==> src/rtl/div_pkg.sv <==
// Shared types and constants for the shared restoring-divider controller.
package div_pkg;

    localparam int unsigned DEF_WIDTH = 4;
    localparam int unsigned CNT_W     = $clog2(DEF_WIDTH + 1);

    // Quotient/remainder reported for a zero divisor
    localparam logic [DEF_WIDTH-1:0] DBZ_RESULT = '1;

    typedef enum logic [1:0] {
        IDLE = 2'd0,
        CALC = 2'd1,
        DONE = 2'd2
    } state_t;

endpackage

==> src/rtl/div_share_if.sv <==
// Request/response bundle between two requesters, a consumer and the divider controller.
interface div_share_if import div_pkg::*; #(
    parameter int unsigned WIDTH = DEF_WIDTH
);
    logic             req0_valid;
    logic             req0_ready;
    logic [WIDTH-1:0] req0_dividend;
    logic [WIDTH-1:0] req0_divisor;
    logic             req1_valid;
    logic             req1_ready;
    logic [WIDTH-1:0] req1_dividend;
    logic [WIDTH-1:0] req1_divisor;
    logic             rsp_valid;
    logic             rsp_ready;
    logic             rsp_id;
    logic [WIDTH-1:0] rsp_quotient;
    logic [WIDTH-1:0] rsp_remainder;
    logic             rsp_dbz;

    modport master (
        output req0_valid, req0_dividend, req0_divisor,
        output req1_valid, req1_dividend, req1_divisor,
        input  req0_ready, req1_ready,
        input  rsp_valid, rsp_id, rsp_quotient, rsp_remainder, rsp_dbz,
        output rsp_ready
    );

    modport slave (
        input  req0_valid, req0_dividend, req0_divisor,
        input  req1_valid, req1_dividend, req1_divisor,
        output req0_ready, req1_ready,
        output rsp_valid, rsp_id, rsp_quotient, rsp_remainder, rsp_dbz,
        input  rsp_ready
    );
endinterface

==> src/rtl/div_restore_step.sv <==
// One restoring shift-subtract iteration: shift a dividend bit into the partial remainder.
module div_restore_step import div_pkg::*; #(
    parameter int unsigned WIDTH = DEF_WIDTH
) (
    input  logic [WIDTH:0]   rem,
    input  logic             shift_in,
    input  logic [WIDTH-1:0] divisor,
    output logic [WIDTH:0]   rem_next,
    output logic             q_bit
);
    logic [WIDTH+1:0] trial;

    always_comb begin
        trial    = {rem, shift_in};
        q_bit    = (trial >= (WIDTH+2)'(divisor));
        rem_next = q_bit ? (WIDTH+1)'(trial - (WIDTH+2)'(divisor)) : (WIDTH+1)'(trial);
    end
endmodule

==> src/rtl/div_share_ctrl.sv <==
// Round-robin sharing of one iterative restoring divider between two requesters.
// Optional saturating op/dbz counters are built when DIV_SHARE_STATS_EN is defined.
module div_share_ctrl import div_pkg::*; #(
    parameter int unsigned WIDTH = DEF_WIDTH
) (
    input  logic        clk,
    input  logic        rst,
    input  logic        ena,
    div_share_if.slave  bus,
    output logic        busy,
    output logic [15:0] stat_ops,
    output logic [15:0] stat_dbz
);
    localparam int unsigned      CW        = CNT_W;
    localparam logic [CW-1:0]    LAST_ITER = CW'(WIDTH - 1);
    localparam logic [WIDTH-1:0] DBZ_VAL   = WIDTH'(DBZ_RESULT);

    state_t           state, state_d;
    logic             ptr;
    logic             op_id;
    logic [WIDTH-1:0] dvd;
    logic [WIDTH-1:0] dsr;
    logic [WIDTH:0]   rem;
    logic [CW-1:0]    cnt;
    logic             rsp_valid_q, rsp_id_q, rsp_dbz_q;
    logic [WIDTH-1:0] rsp_q_q, rsp_r_q;

    logic             rdy0_c, rdy1_c, accept_c, rsp_hs_c, last_c;
    logic [WIDTH-1:0] acc_dividend_c, acc_divisor_c;
    logic [WIDTH:0]   rem_next;
    logic             q_bit;

    // Round-robin grant; the pointer only breaks ties
    always_comb begin
        rdy0_c = (state == IDLE) & ena & bus.req0_valid & (~bus.req1_valid | ~ptr);
        rdy1_c = (state == IDLE) & ena & bus.req1_valid & (~bus.req0_valid | ptr);
        accept_c       = rdy0_c | rdy1_c;
        acc_dividend_c = rdy1_c ? bus.req1_dividend : bus.req0_dividend;
        acc_divisor_c  = rdy1_c ? bus.req1_divisor  : bus.req0_divisor;
        rsp_hs_c       = ena & (state == DONE) & rsp_valid_q & bus.rsp_ready;
        last_c         = (cnt == LAST_ITER);
    end

    assign bus.req0_ready    = rdy0_c;
    assign bus.req1_ready    = rdy1_c;
    assign bus.rsp_valid     = rsp_valid_q;
    assign bus.rsp_id        = rsp_id_q;
    assign bus.rsp_quotient  = rsp_q_q;
    assign bus.rsp_remainder = rsp_r_q;
    assign bus.rsp_dbz       = rsp_dbz_q;

    always_comb begin
        state_d = state;
        if (ena) begin
            case (state)
                IDLE:    if (accept_c) state_d = (acc_divisor_c == '0) ? DONE : CALC;
                CALC:    if (last_c)   state_d = DONE;
                DONE:    if (rsp_hs_c) state_d = IDLE;
                default: state_d = IDLE;
            endcase
        end
    end

    always_ff @(posedge clk) begin
        if (rst) state <= IDLE;
        else     state <= state_d;
    end

    div_restore_step #(.WIDTH(WIDTH)) u_step (
        .rem      (rem),
        .shift_in (dvd[WIDTH-1]),
        .divisor  (dsr),
        .rem_next (rem_next),
        .q_bit    (q_bit)
    );

    // Operand capture, iteration datapath and response registers
    always_ff @(posedge clk) begin
        if (rst) begin
            ptr         <= 1'b0;
            op_id       <= 1'b0;
            dvd         <= '0;
            dsr         <= '0;
            rem         <= '0;
            cnt         <= '0;
            busy        <= 1'b0;
            rsp_valid_q <= 1'b0;
            rsp_id_q    <= 1'b0;
            rsp_dbz_q   <= 1'b0;
            rsp_q_q     <= '0;
            rsp_r_q     <= '0;
        end else begin
            busy <= (state_d != IDLE);
            if (accept_c) begin
                ptr   <= ~rdy1_c;
                op_id <= rdy1_c;
                dvd   <= acc_dividend_c;
                dsr   <= acc_divisor_c;
                rem   <= '0;
                cnt   <= '0;
                if (acc_divisor_c == '0) begin
                    rsp_valid_q <= 1'b1;
                    rsp_id_q    <= rdy1_c;
                    rsp_dbz_q   <= 1'b1;
                    rsp_q_q     <= DBZ_VAL;
                    rsp_r_q     <= DBZ_VAL;
                end
            end
            if (ena && (state == CALC)) begin
                dvd <= {dvd[WIDTH-2:0], q_bit};
                rem <= rem_next;
                cnt <= cnt + CW'(1);
                if (last_c) begin
                    rsp_valid_q <= 1'b1;
                    rsp_id_q    <= op_id;
                    rsp_dbz_q   <= 1'b0;
                    rsp_q_q     <= {dvd[WIDTH-2:0], q_bit};
                    rsp_r_q     <= rem_next[WIDTH-1:0];
                end
            end
            if (rsp_hs_c) rsp_valid_q <= 1'b0;
        end
    end

`ifdef DIV_SHARE_STATS_EN
    always_ff @(posedge clk) begin
        if (rst) begin
            stat_ops <= '0;
            stat_dbz <= '0;
        end else if (rsp_hs_c) begin
            if (stat_ops != 16'hFFFF) stat_ops <= stat_ops + 16'd1;
            if (rsp_dbz_q && (stat_dbz != 16'hFFFF)) stat_dbz <= stat_dbz + 16'd1;
        end
    end
`else
    assign stat_ops = '0;
    assign stat_dbz = '0;
`endif

endmodule

==> src/flat_wrapper.sv <==
// flat-port wrapper written by rule: the top's interface ports become plain ports
module div_share_ctrl_flat import div_pkg::*;
#(
    parameter int unsigned WIDTH = DEF_WIDTH
)
  (clk, rst, ena, busy, stat_ops, stat_dbz, bus_req0_valid, bus_req0_dividend, bus_req0_divisor, bus_req1_valid, bus_req1_dividend, bus_req1_divisor, bus_req0_ready, bus_req1_ready, bus_rsp_valid, bus_rsp_id, bus_rsp_quotient, bus_rsp_remainder, bus_rsp_dbz, bus_rsp_ready);
  div_share_if #(.WIDTH(WIDTH)) bus_i ();
  input  logic clk;
  input  logic rst;
  input  logic ena;
  output logic busy;
  output logic [15:0] stat_ops;
  output logic [15:0] stat_dbz;
  input wire logic [$bits(bus_i.req0_valid)-1:0] bus_req0_valid;
  input wire logic [$bits(bus_i.req0_dividend)-1:0] bus_req0_dividend;
  input wire logic [$bits(bus_i.req0_divisor)-1:0] bus_req0_divisor;
  input wire logic [$bits(bus_i.req1_valid)-1:0] bus_req1_valid;
  input wire logic [$bits(bus_i.req1_dividend)-1:0] bus_req1_dividend;
  input wire logic [$bits(bus_i.req1_divisor)-1:0] bus_req1_divisor;
  output wire logic [$bits(bus_i.req0_ready)-1:0] bus_req0_ready;
  output wire logic [$bits(bus_i.req1_ready)-1:0] bus_req1_ready;
  output wire logic [$bits(bus_i.rsp_valid)-1:0] bus_rsp_valid;
  output wire logic [$bits(bus_i.rsp_id)-1:0] bus_rsp_id;
  output wire logic [$bits(bus_i.rsp_quotient)-1:0] bus_rsp_quotient;
  output wire logic [$bits(bus_i.rsp_remainder)-1:0] bus_rsp_remainder;
  output wire logic [$bits(bus_i.rsp_dbz)-1:0] bus_rsp_dbz;
  input wire logic [$bits(bus_i.rsp_ready)-1:0] bus_rsp_ready;
  assign bus_i.req0_valid = bus_req0_valid;
  assign bus_i.req0_dividend = bus_req0_dividend;
  assign bus_i.req0_divisor = bus_req0_divisor;
  assign bus_i.req1_valid = bus_req1_valid;
  assign bus_i.req1_dividend = bus_req1_dividend;
  assign bus_i.req1_divisor = bus_req1_divisor;
  assign bus_req0_ready = bus_i.req0_ready;
  assign bus_req1_ready = bus_i.req1_ready;
  assign bus_rsp_valid = bus_i.rsp_valid;
  assign bus_rsp_id = bus_i.rsp_id;
  assign bus_rsp_quotient = bus_i.rsp_quotient;
  assign bus_rsp_remainder = bus_i.rsp_remainder;
  assign bus_rsp_dbz = bus_i.rsp_dbz;
  assign bus_i.rsp_ready = bus_rsp_ready;
  div_share_ctrl #(.WIDTH(WIDTH)) u_core (.clk(clk), .rst(rst), .ena(ena), .bus(bus_i), .busy(busy), .stat_ops(stat_ops), .stat_dbz(stat_dbz));
endmodule
==> config.mk <==
export PLATFORM = ihp-sg13g2
export DESIGN_NAME = div_share_ctrl_flat
export DESIGN_NICKNAME = d
export VERILOG_FILES = /design/src/rtl/div_pkg.sv /design/src/rtl/div_share_if.sv /design/src/rtl/div_restore_step.sv /design/src/rtl/div_share_ctrl.sv /design/src/flat_wrapper.sv
export SDC_FILE = /design/constraint.sdc
export NUM_CORES = 1
export LEC_CHECK = 0
export BUFFER_PORTS_ARGS = -buffer_cell sg13g2_buf_2
export CORE_MARGIN = 25
export CORE_UTILIZATION = 53
export CTS_CLUSTER_DIAMETER = 40
export DETAILED_ROUTE_END_ITERATION = 12
export GPL_ROUTABILITY_DRIVEN = 0
export PLACE_DENSITY_LB_ADDON = 0.05
export SKIP_LAST_GASP = 1
export SLEW_MARGIN = 20
export SYNTH_ARGS = -nofsm -noshare
export SYNTH_HDL_FRONTEND = slang
export SYNTH_SLANG_ARGS = --single-unit
==> constraint.sdc <==
create_clock -name clk -period 1.62 [get_ports clk]
set_input_delay 0.162 -clock clk [delete_from_list [all_inputs] [get_ports clk]]
set_output_delay 0.162 -clock clk [all_outputs]
set_load 0.05 [all_outputs]
==> ihp-sg13g2_excerpts/config.mk <==
# Excerpt of ihp-sg13g2/config.mk
# The design's config.mk overrides what is set with ?=.
export DONT_USE_CELLS += \
sg13g2_lgcp_1 \
sg13g2_sighold \
sg13g2_slgcp_1 \
sg13g2_dfrbp_2
export CORE_MARGIN ?= 17.5
export PLACE_DENSITY ?= 0.65
export MIN_ROUTING_LAYER    ?= Metal2
export MAX_ROUTING_LAYER    ?= Metal5
==> ihp-sg13g2_excerpts/tech.lef <==
# Excerpt of ihp-sg13g2/lef/sg13g2_tech.lef
LAYER Metal2
  TYPE ROUTING ;
  DIRECTION VERTICAL ;
  PITCH 0.48 ;
  WIDTH 0.20 ;
END Metal2
LAYER Metal3
  TYPE ROUTING ;
  DIRECTION HORIZONTAL ;
  PITCH 0.42 ;
  WIDTH 0.20 ;
END Metal3
LAYER Metal4
  TYPE ROUTING ;
  DIRECTION VERTICAL ;
  PITCH 0.48 ;
  WIDTH 0.20 ;
END Metal4
LAYER Metal5
  TYPE ROUTING ;
  DIRECTION HORIZONTAL ;
  PITCH 0.42 ;
  WIDTH 0.20 ;
END Metal5
# Excerpt of ihp-sg13g2/lef/sg13g2_stdcell.lef
SITE CoreSite
  CLASS CORE ;
  SIZE 0.48 BY 3.78 ;
END CoreSite
==> ihp-sg13g2_excerpts/setRC.tcl <==
# Excerpt of ihp-sg13g2/setRC.tcl
# Resistance in kohm and capacitance in pF, per um of wire. Final timing uses extracted values instead.
set_layer_rc -layer Metal2 -resistance 2.53519E-03 -capacitance 1.69121E-04
set_layer_rc -layer Metal3 -resistance 1.54329E-03 -capacitance 1.82832E-04
set_layer_rc -layer Metal4 -resistance 6.31424E-04 -capacitance 1.66454E-04
set_layer_rc -layer Metal5 -resistance 6.84051E-04 -capacitance 8.57431E-05
set_wire_rc -signal -resistance 2.07259E-03 -capacitance 1.73072E-04
set_wire_rc -clock -resistance 2.48603E-03 -capacitance 1.44812E-04
==> ihp-sg13g2_excerpts/cells.lib <==
/* Excerpt of the cell library that the flow read, with its values unchanged. Cells: for some kinds
   of gate, the type with the most total area after synthesis (run 1). Some cells of the worst setup
   path after layout (run 1) are included. Some of that path's arcs have their delay table, in full.
   Everything else is left out. */
/* ihp-sg13g2/lib/sg13g2_stdcell_typ_1p20V_25C.lib */
library (sg13g2_stdcell_typ_1p20V_25C) {
  delay_model : table_lookup;
  capacitive_load_unit (1,pf);
  leakage_power_unit : "1pW";
  time_unit : "1ns";
  voltage_unit : "1V";
  nom_temperature : 25;
  nom_voltage : 1.2;
  operating_conditions (sg13g2_stdcell_typ_1p20V_25C) {
    process : 1;
    temperature : 25;
    voltage : 1.2;
  }
  lu_table_template (TIMING_DELAY_7x7ds1) {
    variable_1 : input_net_transition;
    variable_2 : total_output_net_capacitance;
  }
  cell (sg13g2_a21oi_1) {
    area : 9.072;
    cell_leakage_power : 114.477;
    pin (Y) {
      direction : "output";
      function : "!((A1*A2)+B1)";
    }
    pin (A1) {
      direction : "input";
      capacitance : 0.00301392;
    }
    pin (A2) {
      direction : "input";
      capacitance : 0.00304949;
    }
    pin (B1) {
      direction : "input";
      capacitance : 0.00287829;
    }
  }
  cell (sg13g2_buf_1) {
    area : 7.2576;
    cell_leakage_power : 110.317;
    pin (X) {
      direction : "output";
      function : "A";
    }
    pin (A) {
      direction : "input";
      capacitance : 0.00226339;
    }
  }
  cell (sg13g2_dfrbpq_1) {
    area : 48.9888;
    cell_leakage_power : 510.516;
    pin (Q) {
      direction : "output";
      function : "IQ";
    }
    pin (CLK) {
      direction : "input";
      capacitance : 0.00276968;
    }
    pin (D) {
      direction : "input";
      capacitance : 0.00141962;
    }
    pin (RESET_B) {
      direction : "input";
      capacitance : 0.00508666;
    }
    ff (IQ,IQN) {
      clear : "RESET_B'";
      clocked_on : "CLK";
      next_state : "D";
    }
  }
  cell (sg13g2_mux2_1) {
    area : 18.144;
    cell_leakage_power : 246.339;
    pin (X) {
      direction : "output";
      function : "(!S*A0)+(S*A1)";
    }
    pin (A0) {
      direction : "input";
      capacitance : 0.00278055;
    }
    pin (A1) {
      direction : "input";
      capacitance : 0.00288461;
    }
    pin (S) {
      direction : "input";
      capacitance : 0.00505031;
    }
  }
  cell (sg13g2_nand3_1) {
    area : 9.072;
    pin (Y) {
      direction : "output";
      function : "!(A*B*C)";
      timing () {
        related_pin : "A";
        timing_sense : negative_unate;
        timing_type : combinational;
        cell_fall (TIMING_DELAY_7x7ds1) {
          index_1 ("0.0186, 0.0966, 0.174, 0.3294, 0.6408, 1.263, 2.5074");
          index_2 ("0.001, 0.0234, 0.039, 0.0648, 0.108, 0.18, 0.3");
          values ( \
            "0.0439296, 0.180243, 0.273306, 0.426913, 0.684112, 1.11264, 1.82685", \
            "0.0694206, 0.217081, 0.310674, 0.464647, 0.722055, 1.15111, 1.86538", \
            "0.0856332, 0.252329, 0.347774, 0.502035, 0.759518, 1.18809, 1.90242", \
            "0.108146, 0.311207, 0.416124, 0.575859, 0.834069, 1.2623, 1.97746", \
            "0.140848, 0.401689, 0.527262, 0.708536, 0.98259, 1.41476, 2.12781", \
            "0.187646, 0.531913, 0.692326, 0.915855, 1.23504, 1.70455, 2.43509", \
            "0.254861, 0.712685, 0.926169, 1.21319, 1.61689, 2.17871, 2.99382" \
          );
        }
      }
    }
    pin (A) {
      direction : "input";
      capacitance : 0.00287977;
    }
    pin (B) {
      direction : "input";
      capacitance : 0.00300949;
    }
    pin (C) {
      direction : "input";
      capacitance : 0.00297917;
    }
  }
  cell (sg13g2_nor2b_2) {
    area : 12.7008;
    pin (Y) {
      direction : "output";
      function : "!(A+!B_N)";
      timing () {
        related_pin : "B_N";
        timing_sense : positive_unate;
        timing_type : combinational;
        cell_rise (TIMING_DELAY_7x7ds1) {
          index_1 ("0.0186, 0.0966, 0.174, 0.3294, 0.6408, 1.263, 2.5074");
          index_2 ("0.001, 0.0468, 0.078, 0.1296, 0.216, 0.36, 0.6");
          values ( \
            "0.0785573, 0.213982, 0.30378, 0.452294, 0.700361, 1.11411, 1.80351", \
            "0.116584, 0.252127, 0.34221, 0.490906, 0.739416, 1.15316, 1.84362", \
            "0.14183, 0.278166, 0.368214, 0.51686, 0.765546, 1.17908, 1.86885", \
            "0.178896, 0.316831, 0.406917, 0.555457, 0.803968, 1.21797, 1.90772", \
            "0.230183, 0.372619, 0.462722, 0.611102, 0.859727, 1.27363, 1.96328", \
            "0.299348, 0.451771, 0.541562, 0.690273, 0.938432, 1.35275, 2.04218", \
            "0.39223, 0.563752, 0.653312, 0.801278, 1.05065, 1.46385, 2.15312" \
          );
        }
      }
    }
    pin (A) {
      direction : "input";
      capacitance : 0.00567165;
    }
    pin (B_N) {
      direction : "input";
      capacitance : 0.00268047;
    }
  }
}
-- Word level (Yosys, flattened, before mapping)
Index checks and enable logic that the tools add are counted.
- bits in registers: 32
- bits of input ports: 22
- output and inout port bits: 46
- word-level logic and storage cells: 75
- $add $sub $neg: 2
- $lt $le $gt $ge: 1
- equality and inequality tests: 3
- multiplexer cells: 35
- bitwise logic cells: 15
- reductions and logical operators: 6
- operators by type and width (cell ; number):
    $mux 4 ; 12
    $mux 5 ; 3
    $mux 1 ; 12
    $mux 2 ; 5
    $and 1x1->1 ; 8
    $ge 6x4->1 ; 1
    $mux 3 ; 2
    $pmux 2 s3 ; 1
    $sub 5x4->5 ; 1
    $logic_not 4->1 ; 1
    $not 1->1 ; 4
    $reduce_bool 2->1 ; 2
    $add 3x1->3 const B ; 1
    $eq 3x2->1 const B ; 1
    $or 1x1->1 ; 3
    $eq 2x1->1 const B ; 1
    $eq 2x2->1 const B ; 1
    $logic_not 2->1 ; 1
    $reduce_or 2->1 ; 1
    $logic_and 1x1->1 ; 1

-- Logic depth before layout (Yosys ltp)
Gate-level depths: netlist (run 1).
- depth in word-level cells: 11
- gate-level depth with buffers: 7
- depth with buffers taken out: 6

-- Hierarchy
Synthesis (run 1) repeated with hierarchy kept, for this count alone.
- cells, all modules: 257
- area, all modules: 3780.9 um^2
- by module, submodules not included (module ; instances ; cells an instance ; area each (um^2) ; seq. area each (um^2)):
    div_share_ctrl ; 1 ; 212 ; 3309.2 ; 1567.6
    div_restore_step ; 1 ; 45 ; 471.7 ; 0.0

-- Worst setup path after synthesis (run 1)
Ideal clock, no wire load.
- path kind: register to register
- from: reg u_core.rem[0]
- to: reg u_core.rem[0]
- setup time: 0.120 ns
- arrival time: 1.112 ns
- data required time: 1.500 ns
- slack: 0.388 ns
- stages on the path, launching flop included: 7
- buffers on the path: 0
- clock period less this slack: 1.232 ns
- cell sequence: dfrbpq_1 -> nor2b_2 -> o21ai_1 -> a221oi_1 -> nand3_1 -> or4_2 -> nand3_1
- longest elaborated chain between the ends: 3
- RTL lines (element ; line ; source):
    start: declaration ; div_share_ctrl.sv:23 ; logic [WIDTH:0] rem;
    start signal: assignment ; div_share_ctrl.sv:111 ; rem <= rem_next;
    $ge 6x4->1 ; div_restore_step.sv:15 ; q_bit = (trial >= (WIDTH+2)'(divisor));
    $mux 5 ; div_restore_step.sv:16 ; rem_next = q_bit ? (WIDTH+1)'(trial - (WIDTH+2)'(divisor)) : (WIDTH+1)'(trial);
    $mux 5 ; div_share_ctrl.sv:109 ; if (ena && (state == CALC)) begin
Every way passes these cells.
A chain may end at the register's enable or synchronous reset.

-- Final worst setup path (run 1)
- from: reg u_core.rem[0]
- to: reg u_core.rem[1]
- longest elaborated chain between the ends: 3
- elaborated cells between the ends (all ways): 4
- those cells by class: add/sub (1); order compare (1); mux (2)
- RTL lines (element ; line):
    $sub 5x4->5 / $ge 6x4->1 (equally long branches) ; div_restore_step.sv:16, div_restore_step.sv:15
    $mux 5 * ; div_restore_step.sv:16
    $mux 5 * ; div_share_ctrl.sv:109
Every way passes the cells marked *; elsewhere a longest branch is shown, timed or not.

-- The excerpt's cells in the synthesized netlist (run 1)
- instances and area (cell type ; number ; total area (um^2)):
    dfrbpq_1 ; 32 ; 1567.6
    buf_1 ; 39 ; 283.0
    mux2_1 ; 12 ; 217.7
    a21oi_1 ; 20 ; 181.4
    nand3_1 ; 11 ; 99.8
    nor2b_2 ; 2 ; 25.4
    other types (23) ; 138 ; 1273.6
    total ; 254 ; 3648.6

-- Worst setup path after layout (run 1), arc by arc
With extracted wires. A load is pins plus wire; the timer also models wire resistance, so a delay can differ from the table's value at that load.
- path kind: register to register
- launch clock arrival: 0.2143 ns
- arc by arc (cell type ; pins ; edge in and out ; input wire delay (ns) ; input slew (ns) ; load capacitance (pF) ; arc delay (ns)):
    dfrbpq_1 ; CLK -> Q ; rise -> rise ; 0.0000 ; 0.0343 ; 0.0245 ; 0.2321
    nor2b_2 ; B_N -> Y ; rise -> rise ; 0.0004 ; 0.1054 ; 0.0041 ; 0.1286
    o21ai_1 ; A1 -> Y ; rise -> fall ; 0.0000 ; 0.0454 ; 0.0255 ; 0.1619
    a221oi_1 ; B1 -> Y ; fall -> rise ; 0.0003 ; 0.1614 ; 0.0129 ; 0.2495
    buf_1 ; A -> X ; rise -> rise ; 0.0002 ; 0.2204 ; 0.0085 ; 0.1350
    nand3_1 ; A -> Y ; rise -> fall ; 0.0001 ; 0.0490 ; 0.0149 ; 0.1408
    or4_2 ; D -> X ; fall -> fall ; 0.0001 ; 0.1530 ; 0.0038 ; 0.2387
    nand3_1 ; B -> Y ; fall -> rise ; 0.0000 ; 0.0542 ; 0.0022 ; 0.0458
- arrival time: 1.5480 ns
- data required time: 1.7162 ns
- slack: 0.1682 ns

==> reports/qor.yml, run 1 <==
leakage_nw: 154
place_inst: 317
num_rows: 21
yosysWarnings: 1
cp.required_ns: 1.72
hold_viol: 0
clk_latency_ns: 0.22
tightest_slew_ns: 0.444
grt.busiest_layer: "Metal2"
wl_per_cell_um: 22.9
clkSinkCount: 32
grt_pass1_vias: 1859
holdWs_ns: 0.100
yosysUniqueCellTypes: 29
maxCapViolations: 0
io_buffers: 35
r2r-end: "u_core.rem[1]"
area_growth_pct: 17.5
finalSetupTns_ns: 0
synth_top_cell_by_area: "dfrbpq_1"
fmax_mhz: 689
synth-main-ff-cell: "dfrbpq_1"
post-route-period-util: 0.896
dr.pass1.iters: 4
critical_path_class: "flip-flop to flip-flop"
use_metal3: 0.104
drv_slew: 0
synth.top_cells.by_area: "dfrbpq_1, buf_1, mux2_1"
cts_tree: "done"
die_x_um: 133
min_to: "u_core.bus.rsp_valid"
grt_max_degree: 9
clk_pin_slew_ns: 0.03
ctsResizeCount: 0
antenna_left: 0
period_minus_slack_ns: 1.45
setup_viol: 0
drt_wl_total_um: 7470
synth_seq_area_share: 0.430
yosys-top-cells-count: "buf_1, dfrbpq_1, a21oi_1, nor2_1, nand2_1"
hpwl_um: 6160
initial_core_util: 0.560
cp_max_fo: 5
die_h_um: 133
status: "complete, no violations"
cts_buffers: 9
synth_top_area_frac: 0.430
grt_use_total: 0.0592
r2r_start: "u_core.rem[0]"
grt_setup_unrepaired: "false"
ios: 68
r2r_slack_ns: 0.17
min_path_type: "input pin to flip-flop"
antennaDiodeCount: 0
cp-start-kind: "flip-flop"
ff2ff_path_depth: 7
fin_nets: 351
cellPowerDensity_nw_per_um2: 420
hp-start: "bus_rsp_ready"
relSlewSlack: 0.823
synth.avg_cell_area_um2: 14.4
clock_tree.buffer_depth: 2
fin_cells: 327
end_kind: "flip-flop"
vdd_drop_max_mv: 2.96
yosysMostFrequentCell: "buf_1"
ys_seq_elements: 32
drt_iter0_drc: 109
syn_inst: 254
vias: 1740
hold_path_depth: 2
tap_cells: 0
drc: 0
critPathArrivalTime_ns: 1.55
use_metal4: 0.00157
synthesis.area_um2: 3650
cts_root_buffer: "buf_4"
fin_skew_ns: 0.00944
grt_first_pass_wirelength_um: 11500
vias_per_cell: 5.32
drv_fanout: 0
grt_antenna_before_repair: 0
grt_overflow: 0
grt_use_metal2: 0.135
coreArea_um2: 6520
htree_levels: 3
die_area_um2: 17700
drive_gt1_frac: 0.147
==> report_power, final <==
part           switching (mW)  internal [mW]  total (mW)
registers              0.0200           1.11        1.13
logic                   0.196         0.0883       0.284
clock network           0.182          0.203       0.385
total                   0.397           1.40        1.80
==> registers in the layout (all words and copies together), names as in the netlist <==
register,flops
u_core.cnt,3
u_core.ptr,1
u_core.bus.rsp_remainder,4
u_core.bus.rsp_valid,1
u_core.bus.rsp_quotient,4
u_core.bus.rsp_dbz,1
u_core.bus.rsp_id,1
u_core.busy,1
u_core.state,2
u_core.op_id,1
u_core.dvd,4
u_core.rem,5
u_core.dsr,4
==> stage by stage <==
stage | setup WS [ns] | utilization | cell area, um2 | total power, mW
final | 0.168 | 0.658 | 4290 | 1.80
after global routing | 0.0755 | 0.658 | 4290 | 1.88
after CTS | 0.154 | 0.657 | 4280 | 1.80
after detailed placement | 0.168 | 0.637 | 4150 | 1.42
after global placement | 0.211 | 0.637 | 4150 | 1.42
after floorplan | 0.388 | - | 4100 | 1.38
==> metal layers <==
layer   vias to the layer above  part of all wire  routed length, um
Metal5                        -                 0                  0
Metal3                       31              0.50               3740
Metal2                      763              0.48               3550
Metal1                      946                 -                  -
Metal4                        0             0.024                181
==> how the worst max path moves through the flow <==
| stage | from | endpoint | slack (ns) | cells after the start |
|---|---|---|---|---|
| global route | u_core.rem[0] | u_core.rem[1] | 0.08 | 7 |
| floorplan | u_core.rem[0] | u_core.rem[0] | 0.39 | 6 |
| finish | u_core.rem[0] | u_core.rem[1] | 0.17 | 7 |
| CTS | u_core.rem[0] | u_core.bus.rsp_remainder[0] | 0.15 | 6 |
| detailed placement | u_core.rem[0] | u_core.bus.rsp_remainder[0] | 0.17 | 6 |
| global placement | u_core.rem[0] | u_core.bus.rsp_remainder[1] | 0.21 | 6 |
==> layout make-up <==
cell class	instances	area, um2
tie	64	464
inverter	13	70.8
timing repair buffer	46	397
clock buffer	9	131
sequential	32	1570
multi-input combinational	163	1660
fill	353	2230
==> critical path, stage by stage, from the launching register on <==
cell	delay [ns]
dfrbpq_1	0.23
nor2b_2	0.13
o21ai_1	0.16
a221oi_1	0.25
buf_1	0.14
nand3_1	0.14
or4_2	0.24
nand3_1	0.05
==> cells in the final DEF (no fill, tap or decap), types with 3 or more instances in the layout <==
cell / n
a21oi_1: 20
tielo: 32
nor3_1: 13
a22oi_1: 4
nor2b_1: 9
and2_1: 7
nand4_1: 3
tiehi: 32
o21ai_1: 12
nand2b_1: 7
nand3_1: 11
buf_4: 9
buf_2: 35
nand2_1: 17
or2_1: 4
nor4_1: 3
mux2_1: 12
inv_1: 13
nor2_1: 19
dfrbpq_1: 32
a221oi_1: 9
buf_1: 11
xnor2_1: 3
==> cell families after synthesis <==
kind of cell / count (synthesis) / share of synthesized area
muxes: 12 / 0.0597
and+or+nand+nor: 100 / 0.244
xor gates and xnor gates: 5 / 0.0199
other: 2 / 0.00398
buffers and inverters: 57 / 0.112
DFF: 32 / 0.430
AOI/OAI and AO/OA: 46 / 0.131
==> repair_timing <==
action                     4_1_cts  5_1_grt
setup buffers                    0        1
setup endpoints to repair        0        1
hold buffers                     0        0
Note: power is estimated with default switching activity, not from simulation.
==> inputs of run 2 (changes only) <==
--- a/config.mk
+++ b/config.mk
@@ -5,9 +5,10 @@
 export SDC_FILE = /design/constraint.sdc
 export NUM_CORES = 1
 export LEC_CHECK = 0
+export ABC_AREA = 1
 export BUFFER_PORTS_ARGS = -buffer_cell sg13g2_buf_2
 export CORE_MARGIN = 25
-export CORE_UTILIZATION = 53
+export CORE_UTILIZATION = 52
 export CTS_CLUSTER_DIAMETER = 40
 export DETAILED_ROUTE_END_ITERATION = 12
 export GPL_ROUTABILITY_DRIVEN = 0
==> run 2 against run 1 <==
Effect of this change:
- sequential share of layout area grew 2.1 points
- core utilization rose by 1.5 points
- flip-flop and latch count did not move
- critical path type unchanged
- largest power group unchanged
==> reports/qor.yml, run 2 <==
synthesis.area_um2: 3340  # -8.4%
min_path_type: "input pin to flip-flop"
hold_viol: 0  # unchanged
relSlewSlack: 0.886  # +0.0633
drt_wl_total_um: 6600  # -12%
yosysWarnings: 1  # unchanged
yosysMostFrequentCell: "buf_1"
antennaDiodeCount: 0  # unchanged
dr.pass1.iters: 4  # unchanged
cts_buffers: 9  # unchanged
min_to: "u_core.state[1]"
ctsResizeCount: 0  # unchanged
yosysUniqueCellTypes: 25  # -14%
vias: 1565  # -10%
wl_per_cell_um: 20.2  # -11%
synth_top_area_frac: 0.469  # +0.0392
fin_cells: 326  # -0.31%
post-route-period-util: 0.911  # +0.0152
cellPowerDensity_nw_per_um2: 461  # +10%
hold_path_depth: 3  # +1
layout_common_cells: "buf_2, nand2_1, tielo, dfrbpq_1, tiehi"
clk_pin_slew_ns: 0.03  # about the same
ys_seq_elements: 32  # unchanged
synth_top_cell_by_area: "dfrbpq_1"
clock_tree.buffer_depth: 2  # unchanged
cp.required_ns: 1.72  # about the same
initial_core_util: 0.555  # -0.00489
largest_register: "u_core.rem"
io_buffers: 35  # unchanged
wl_metal2_um: 3150  # -11%
fmax_mhz: 677  # -1.7%
ff2ff_path_depth: 10  # +3
synth-main-ff-cell: "dfrbpq_1"
drv_fanout: 0  # unchanged
synth.avg_cell_area_um2: 13.7  # -4.6%
route.metal4.wl_um: 90  # -50%
r2r-end: "u_core.bus.rsp_remainder[2]"
setup_viol: 0  # unchanged
grt_setup_unrepaired: "false"
syn_inst: 244  # -3.9%
finalSetupTns_ns: 0  # unchanged
dr_wl_metal3_um: 3360  # -10%
htree_levels: 3  # unchanged
vdd_drop_max_mv: 4.78  # +62%
cts_hold_buffers: 0  # unchanged
drt_iter0_drc: 80  # -27%
final_common_cell: "buf_2"
fin_nets: 350  # -0.28%
die_area_um2: 16900  # -4.1%
clkSinkCount: 32  # unchanged
antenna_left: 0  # unchanged
synth.top_cells.by_area: "dfrbpq_1, buf_1, a21oi_1"
hpwl_um: 5570  # -9.5%
critical_path_class: "flip-flop to flip-flop"
r2r_slack_ns: 0.14  # -0.02 ns
cts_tree: "done"
grt_antenna_before_repair: 0  # unchanged
drc: 0  # unchanged
cp-start-kind: "flip-flop"
num_rows: 20  # -4.8%
tap_cells: 0  # unchanged
ios: 68  # unchanged
clk_latency_ns: 0.21  # about the same
status: "complete, no violations"
grt_use_total: 0.0535  # -0.00570
r2r_start: "u_core.state[1]"
die_x_um: 130  # -2.1%
fin_skew_ns: 0.00503  # -0.00442 ns
vias_per_cell: 4.80  # -9.8%
area_growth_pct: 21.3
cts_setup_buffers: 0  # unchanged
drv_slew: 0  # unchanged
cts_root_buffer: "buf_4"
hp-start: "ena"
grt_max_degree: 9  # unchanged
tightest_slew_ns: 0.285  # -0.159 ns
grt_overflow: 0  # unchanged
leakage_nw: 137  # -11%
synth_seq_area_share: 0.469  # +0.0392
yosys-top-cells-count: "buf_1, nand2_1, dfrbpq_1, a21oi_1, o21ai_1"
place_inst: 317  # unchanged
cp_max_fo: 7  # +2
grt_pass1_vias: 1642  # -12%
grt_first_pass_wirelength_um: 10100  # -12%
period_minus_slack_ns: 1.48  # +0.0246 ns
largest_reg_flops: 5  # unchanged
coreArea_um2: 6020  # -7.5%
end_kind: "flip-flop"
maxCapViolations: 0  # unchanged
critPathArrivalTime_ns: 1.57  # +0.02 ns
die_h_um: 130  # -2.1%
drive_gt1_frac: 0.166  # +0.0189
-- run 2: worst max path at each step --
stage	startpoint	endpoint	slack [ns]	depth (start not counted)
finish	u_core.state[1]	u_core.bus.rsp_remainder[2]	0.14	10
global route	u_core.state[1]	u_core.bus.rsp_remainder[1]	0.01	10
CTS	u_core.state[1]	u_core.bus.rsp_remainder[2]	0.17	10
detailed placement	ena	u_core.bus.rsp_remainder[2]	0.16	12
global placement	bus_req1_valid	u_core.rem[1]	0.21	11
floorplan	u_core.state[1]	u_core.bus.rsp_quotient[0]	0.28	9
-- run 2: routing by layer --
layer,track usage,share of wire
Metal3,0.0940,0.51
Metal2,0.123,0.48
Metal4,0,0.014
Metal5,0,0
-- run 2: cell families after synthesis --
group	synth area share
AO/OA/AOI/OAI	0.155
XOR/XNOR	0.0217
buffers and inverters	0.131
flip-flops	0.469
multiplexers	0.0163
other	0.00434
AND/OR/NAND/NOR	0.202
-- run 2: report_power, final --
group | internal, mW | switching [mW]
clock network | 0.203 | 0.174
logic | 0.0987 | 0.248
registers | 1.13 | 0.0203
-- run 2: area by class of cell --
class                      instances  area (um2)
inverter                          24         145
multi-input combinational        147        1320
sequential                        32        1570
tie                               64         464
fill                             329        1970
clock buffer                       9         131
timing repair buffer              50         426
-- run 2: critical path, stage by stage (launching register included) --
cell	delay, ns
dfrbpq_1	0.22
nor3_2	0.16
nand2_2	0.15
buf_1	0.14
o21ai_1	0.15
nor2_1	0.08
nand3_1	0.08
nand2_2	0.09
buf_1	0.13
o21ai_1	0.11
nor2_1	0.05
-- run 2: stage by stage --
step                utilization  area [um2]  total power, mW  worst slack, ns  hold slack, ns
detailed placement        0.652        3930             1.50            0.159           0.290
finish                    0.673        4060             1.87            0.144           0.207
floorplan                     -        3790             1.45            0.279           0.270
CTS                       0.673        4060             1.88            0.174           0.191
global placement          0.652        3930             1.50            0.213           0.293
global route              0.673        4060             1.96           0.0101           0.198
==> inputs of run 3 (changes only) <==
--- a/config.mk
+++ b/config.mk
@@ -12,7 +12,7 @@
 export CTS_CLUSTER_DIAMETER = 40
 export DETAILED_ROUTE_END_ITERATION = 12
 export GPL_ROUTABILITY_DRIVEN = 0
-export PLACE_DENSITY_LB_ADDON = 0.05
+export PLACE_DENSITY = 0.91
 export SKIP_LAST_GASP = 1
 export SLEW_MARGIN = 20
 export SYNTH_ARGS = -nofsm -noshare
==> run 3 against run 2 <==
Effect of this change:
- setup slack improved by 0.055 ns
- sequential power about the same
- core utilization increased by 0.36 points
- register-to-register slack better by 0.06 ns
- final area rose by 0.54%
- clock skew up 0.0023 ns
- critical path depth stayed put
- sequential share of layout area fell by 0.21 points
- final cell count increased by 0.31%
==> reports/qor.yml, run 3 (same netlist as run 2, synthesis figures left out) <==
clk_pin_slew_ns: 0.04  # about the same
critical_path_class: "flip-flop to flip-flop"
cpMaxStageDelayCell: "dfrbpq_1"
drc: 0  # unchanged
p_sw_uw: 451  # +2.1%
fin_cells: 327  # +0.31%
min_path_type: "input pin to flip-flop"
intPower_mw: 1.44  # +0.64%
vias: 1620  # +3.5%
fin_skew_ns: 0.00729  # +0.00227 ns
n_fill_cell: 321  # -2.4%
grt_pass1_vias: 1686  # +2.7%
power_frac_seq: 0.608  # -0.006
clock_tree.buffer_depth: 2  # unchanged
grt_setup_unrepaired: "false"
finalSetupTns_ns: 0  # unchanged
p_clk_frac: 0.201  # about the same
crit_family: "simple AND/OR/NAND/NOR gates"
leakage_nw: 138  # +0.70%
postLayoutCellArea_um2: 4080  # +0.54%
crit_path_end: "u_core.rem[4]"
dr.pass1.iters: 4  # unchanged
final_common_cell: "buf_2"
cp_max_fo: 7  # unchanged
area_growth_pct: 22.0
cts_buffers: 9  # unchanged
relSlewSlack: 0.928  # +0.0418
grt_first_pass_wirelength_um: 10700  # +6.4%
vias_per_cell: 4.95  # +3.2%
fmax_mhz: 704  # +3.9%
cellPowerDensity_nw_per_um2: 464  # +0.45%
initial_core_util: 0.555  # unchanged
period_minus_slack_ns: 1.42  # -0.0553 ns
hpwl_um: 5860  # +5.1%
holdWs_ns: 0.226  # +0.0185 ns
status: "complete, no violations"
vdd_drop_max_mv: 4.30  # -10%
coreArea_um2: 6020  # unchanged
cp_num_buf_inv: 4  # +2
layout_common_cells: "buf_2, nand2_1, tielo, dfrbpq_1, tiehi"
hold_viol: 0  # unchanged
die_area_um2: 16900  # unchanged
r2r_start: "u_core.state[1]"
cts_tree: "done"
dpl_cell_area_um2: 3920  # about the same
grt_max_degree: 9  # unchanged
fin_ws_ns: 0.199  # +0.0553 ns
largest_register: "u_core.rem"
r2r-end: "u_core.rem[4]"
htree_levels: 3  # unchanged
place_inst: 316  # -0.32%
fin_nets: 351  # +0.29%
die_x_um: 130  # unchanged
drt_iter0_drc: 101  # +26%
post-route-period-util: 0.877  # -0.0341
clkSinkCount: 32  # unchanged
drive_gt1_frac: 0.177  # +0.0117
num_rows: 20  # unchanged
drv_fanout: 0  # unchanged
r2r_slack_ns: 0.20  # +0.06 ns
critPathArrivalTime_ns: 1.50  # -0.07 ns
io_buffers: 35  # unchanged
drv_slew: 0  # unchanged
cp.depth: 10  # unchanged
p_comb_frac: 0.191  # +0.006
tap_cells: 0  # unchanged
cpPeakStageDelay_ns: 0.24  # +0.02 ns
path_cells: "nor3_2 > nand2_2 > buf_1 > inv_2 > nor2_2 > inv_4 > nor2_2 > buf_1 > nand2_1 > a21oi_1"
grt_overflow: 0  # unchanged
drt_wl_total_um: 6900  # +4.6%
grt_use_total: 0.0561  # +0.00254
ff2ff_path_depth: 10  # unchanged
clk_latency_ns: 0.21  # about the same
p_sw_frac: 0.238  # +0.00263
cts_hold_buffers: 0  # unchanged
setup_viol: 0  # unchanged
cp-start-kind: "flip-flop"
die_h_um: 130  # unchanged
cts_root_buffer: "buf_4"
largest_reg_flops: 5  # unchanged
wl_per_cell_um: 21.1  # +4.3%
fin_util: 0.677  # +0.00361
pre_cts_ws_ns: 0.0925  # -0.0664 ns
worstSetupStartpoint: "u_core.state[1]"
tightest_slew_ns: 0.180  # -0.105 ns
end_kind: "flip-flop"
p_total_mw: 1.89  # +0.99%
grt_antenna_before_repair: 0  # unchanged
cp.required_ns: 1.70  # -0.02 ns
maxCapViolations: 0  # unchanged
ios: 68  # unchanged
antennaDiodeCount: 0  # unchanged
antenna_left: 0  # unchanged
-- run 3: per-layer routing --
metal,up-vias,wire (um),global-route usage
Metal1,883,-,-
Metal2,708,3560,0.138
Metal3,29,3160,0.0915
Metal4,0,179,0
Metal5,-,0,0
-- run 3: worst min-delay path by stage --
| stage | slack (ns) | end | cells after the start | from |
|---|---|---|---|---|
| global route | 0.22 | u_core.state[1] | 3 | ena |
| CTS | 0.22 | u_core.bus.rsp_remainder[3] | 4 | rst |
| global placement | 0.28 | u_core.cnt[1] | 2 | u_core.cnt[1] |
| floorplan | 0.27 | u_core.cnt[1] | 2 | u_core.cnt[1] |
| detailed placement | 0.29 | u_core.cnt[1] | 2 | u_core.cnt[1] |
| finish | 0.23 | u_core.bus.rsp_remainder[3] | 4 | rst |
-- run 3: power by group through the flow --
| stage | logic [mW] | registers, mW | clock network, mW |
|---|---|---|---|
| finish | 0.361 | 1.15 | 0.379 |
| global route | 0.400 | 1.15 | 0.421 |
| global placement | 0.329 | 1.16 | 0 |
| CTS | 0.340 | 1.15 | 0.390 |
| floorplan | 0.274 | 1.17 | 0 |
| detailed placement | 0.338 | 1.16 | 0 |
-- run 3: worst min-delay path, cell delays in order --
cell and delay, ns:
buf_2 0.05, inv_1 0.09, o21ai_1 0.06, nor2_1 0.04
-- run 3: repair_timing --
action | in CTS | in global routing
setup buffers | 0 | 2
gates resized for setup | 0 | 1
endpoints found under the setup margin | 0 | 10
-- run 3: cell type report --
cell class / instances / area (um2) / share of cell area
Sequential cell: 32 / 1570 / 0.384
Multi-Input combinational cell: 147 / 1330 / 0.325
Tie cell: 64 / 464 / 0.114
Timing Repair Buffer: 51 / 445 / 0.109
Inverter: 24 / 145 / 0.0356
Clock buffer: 9 / 131 / 0.0320
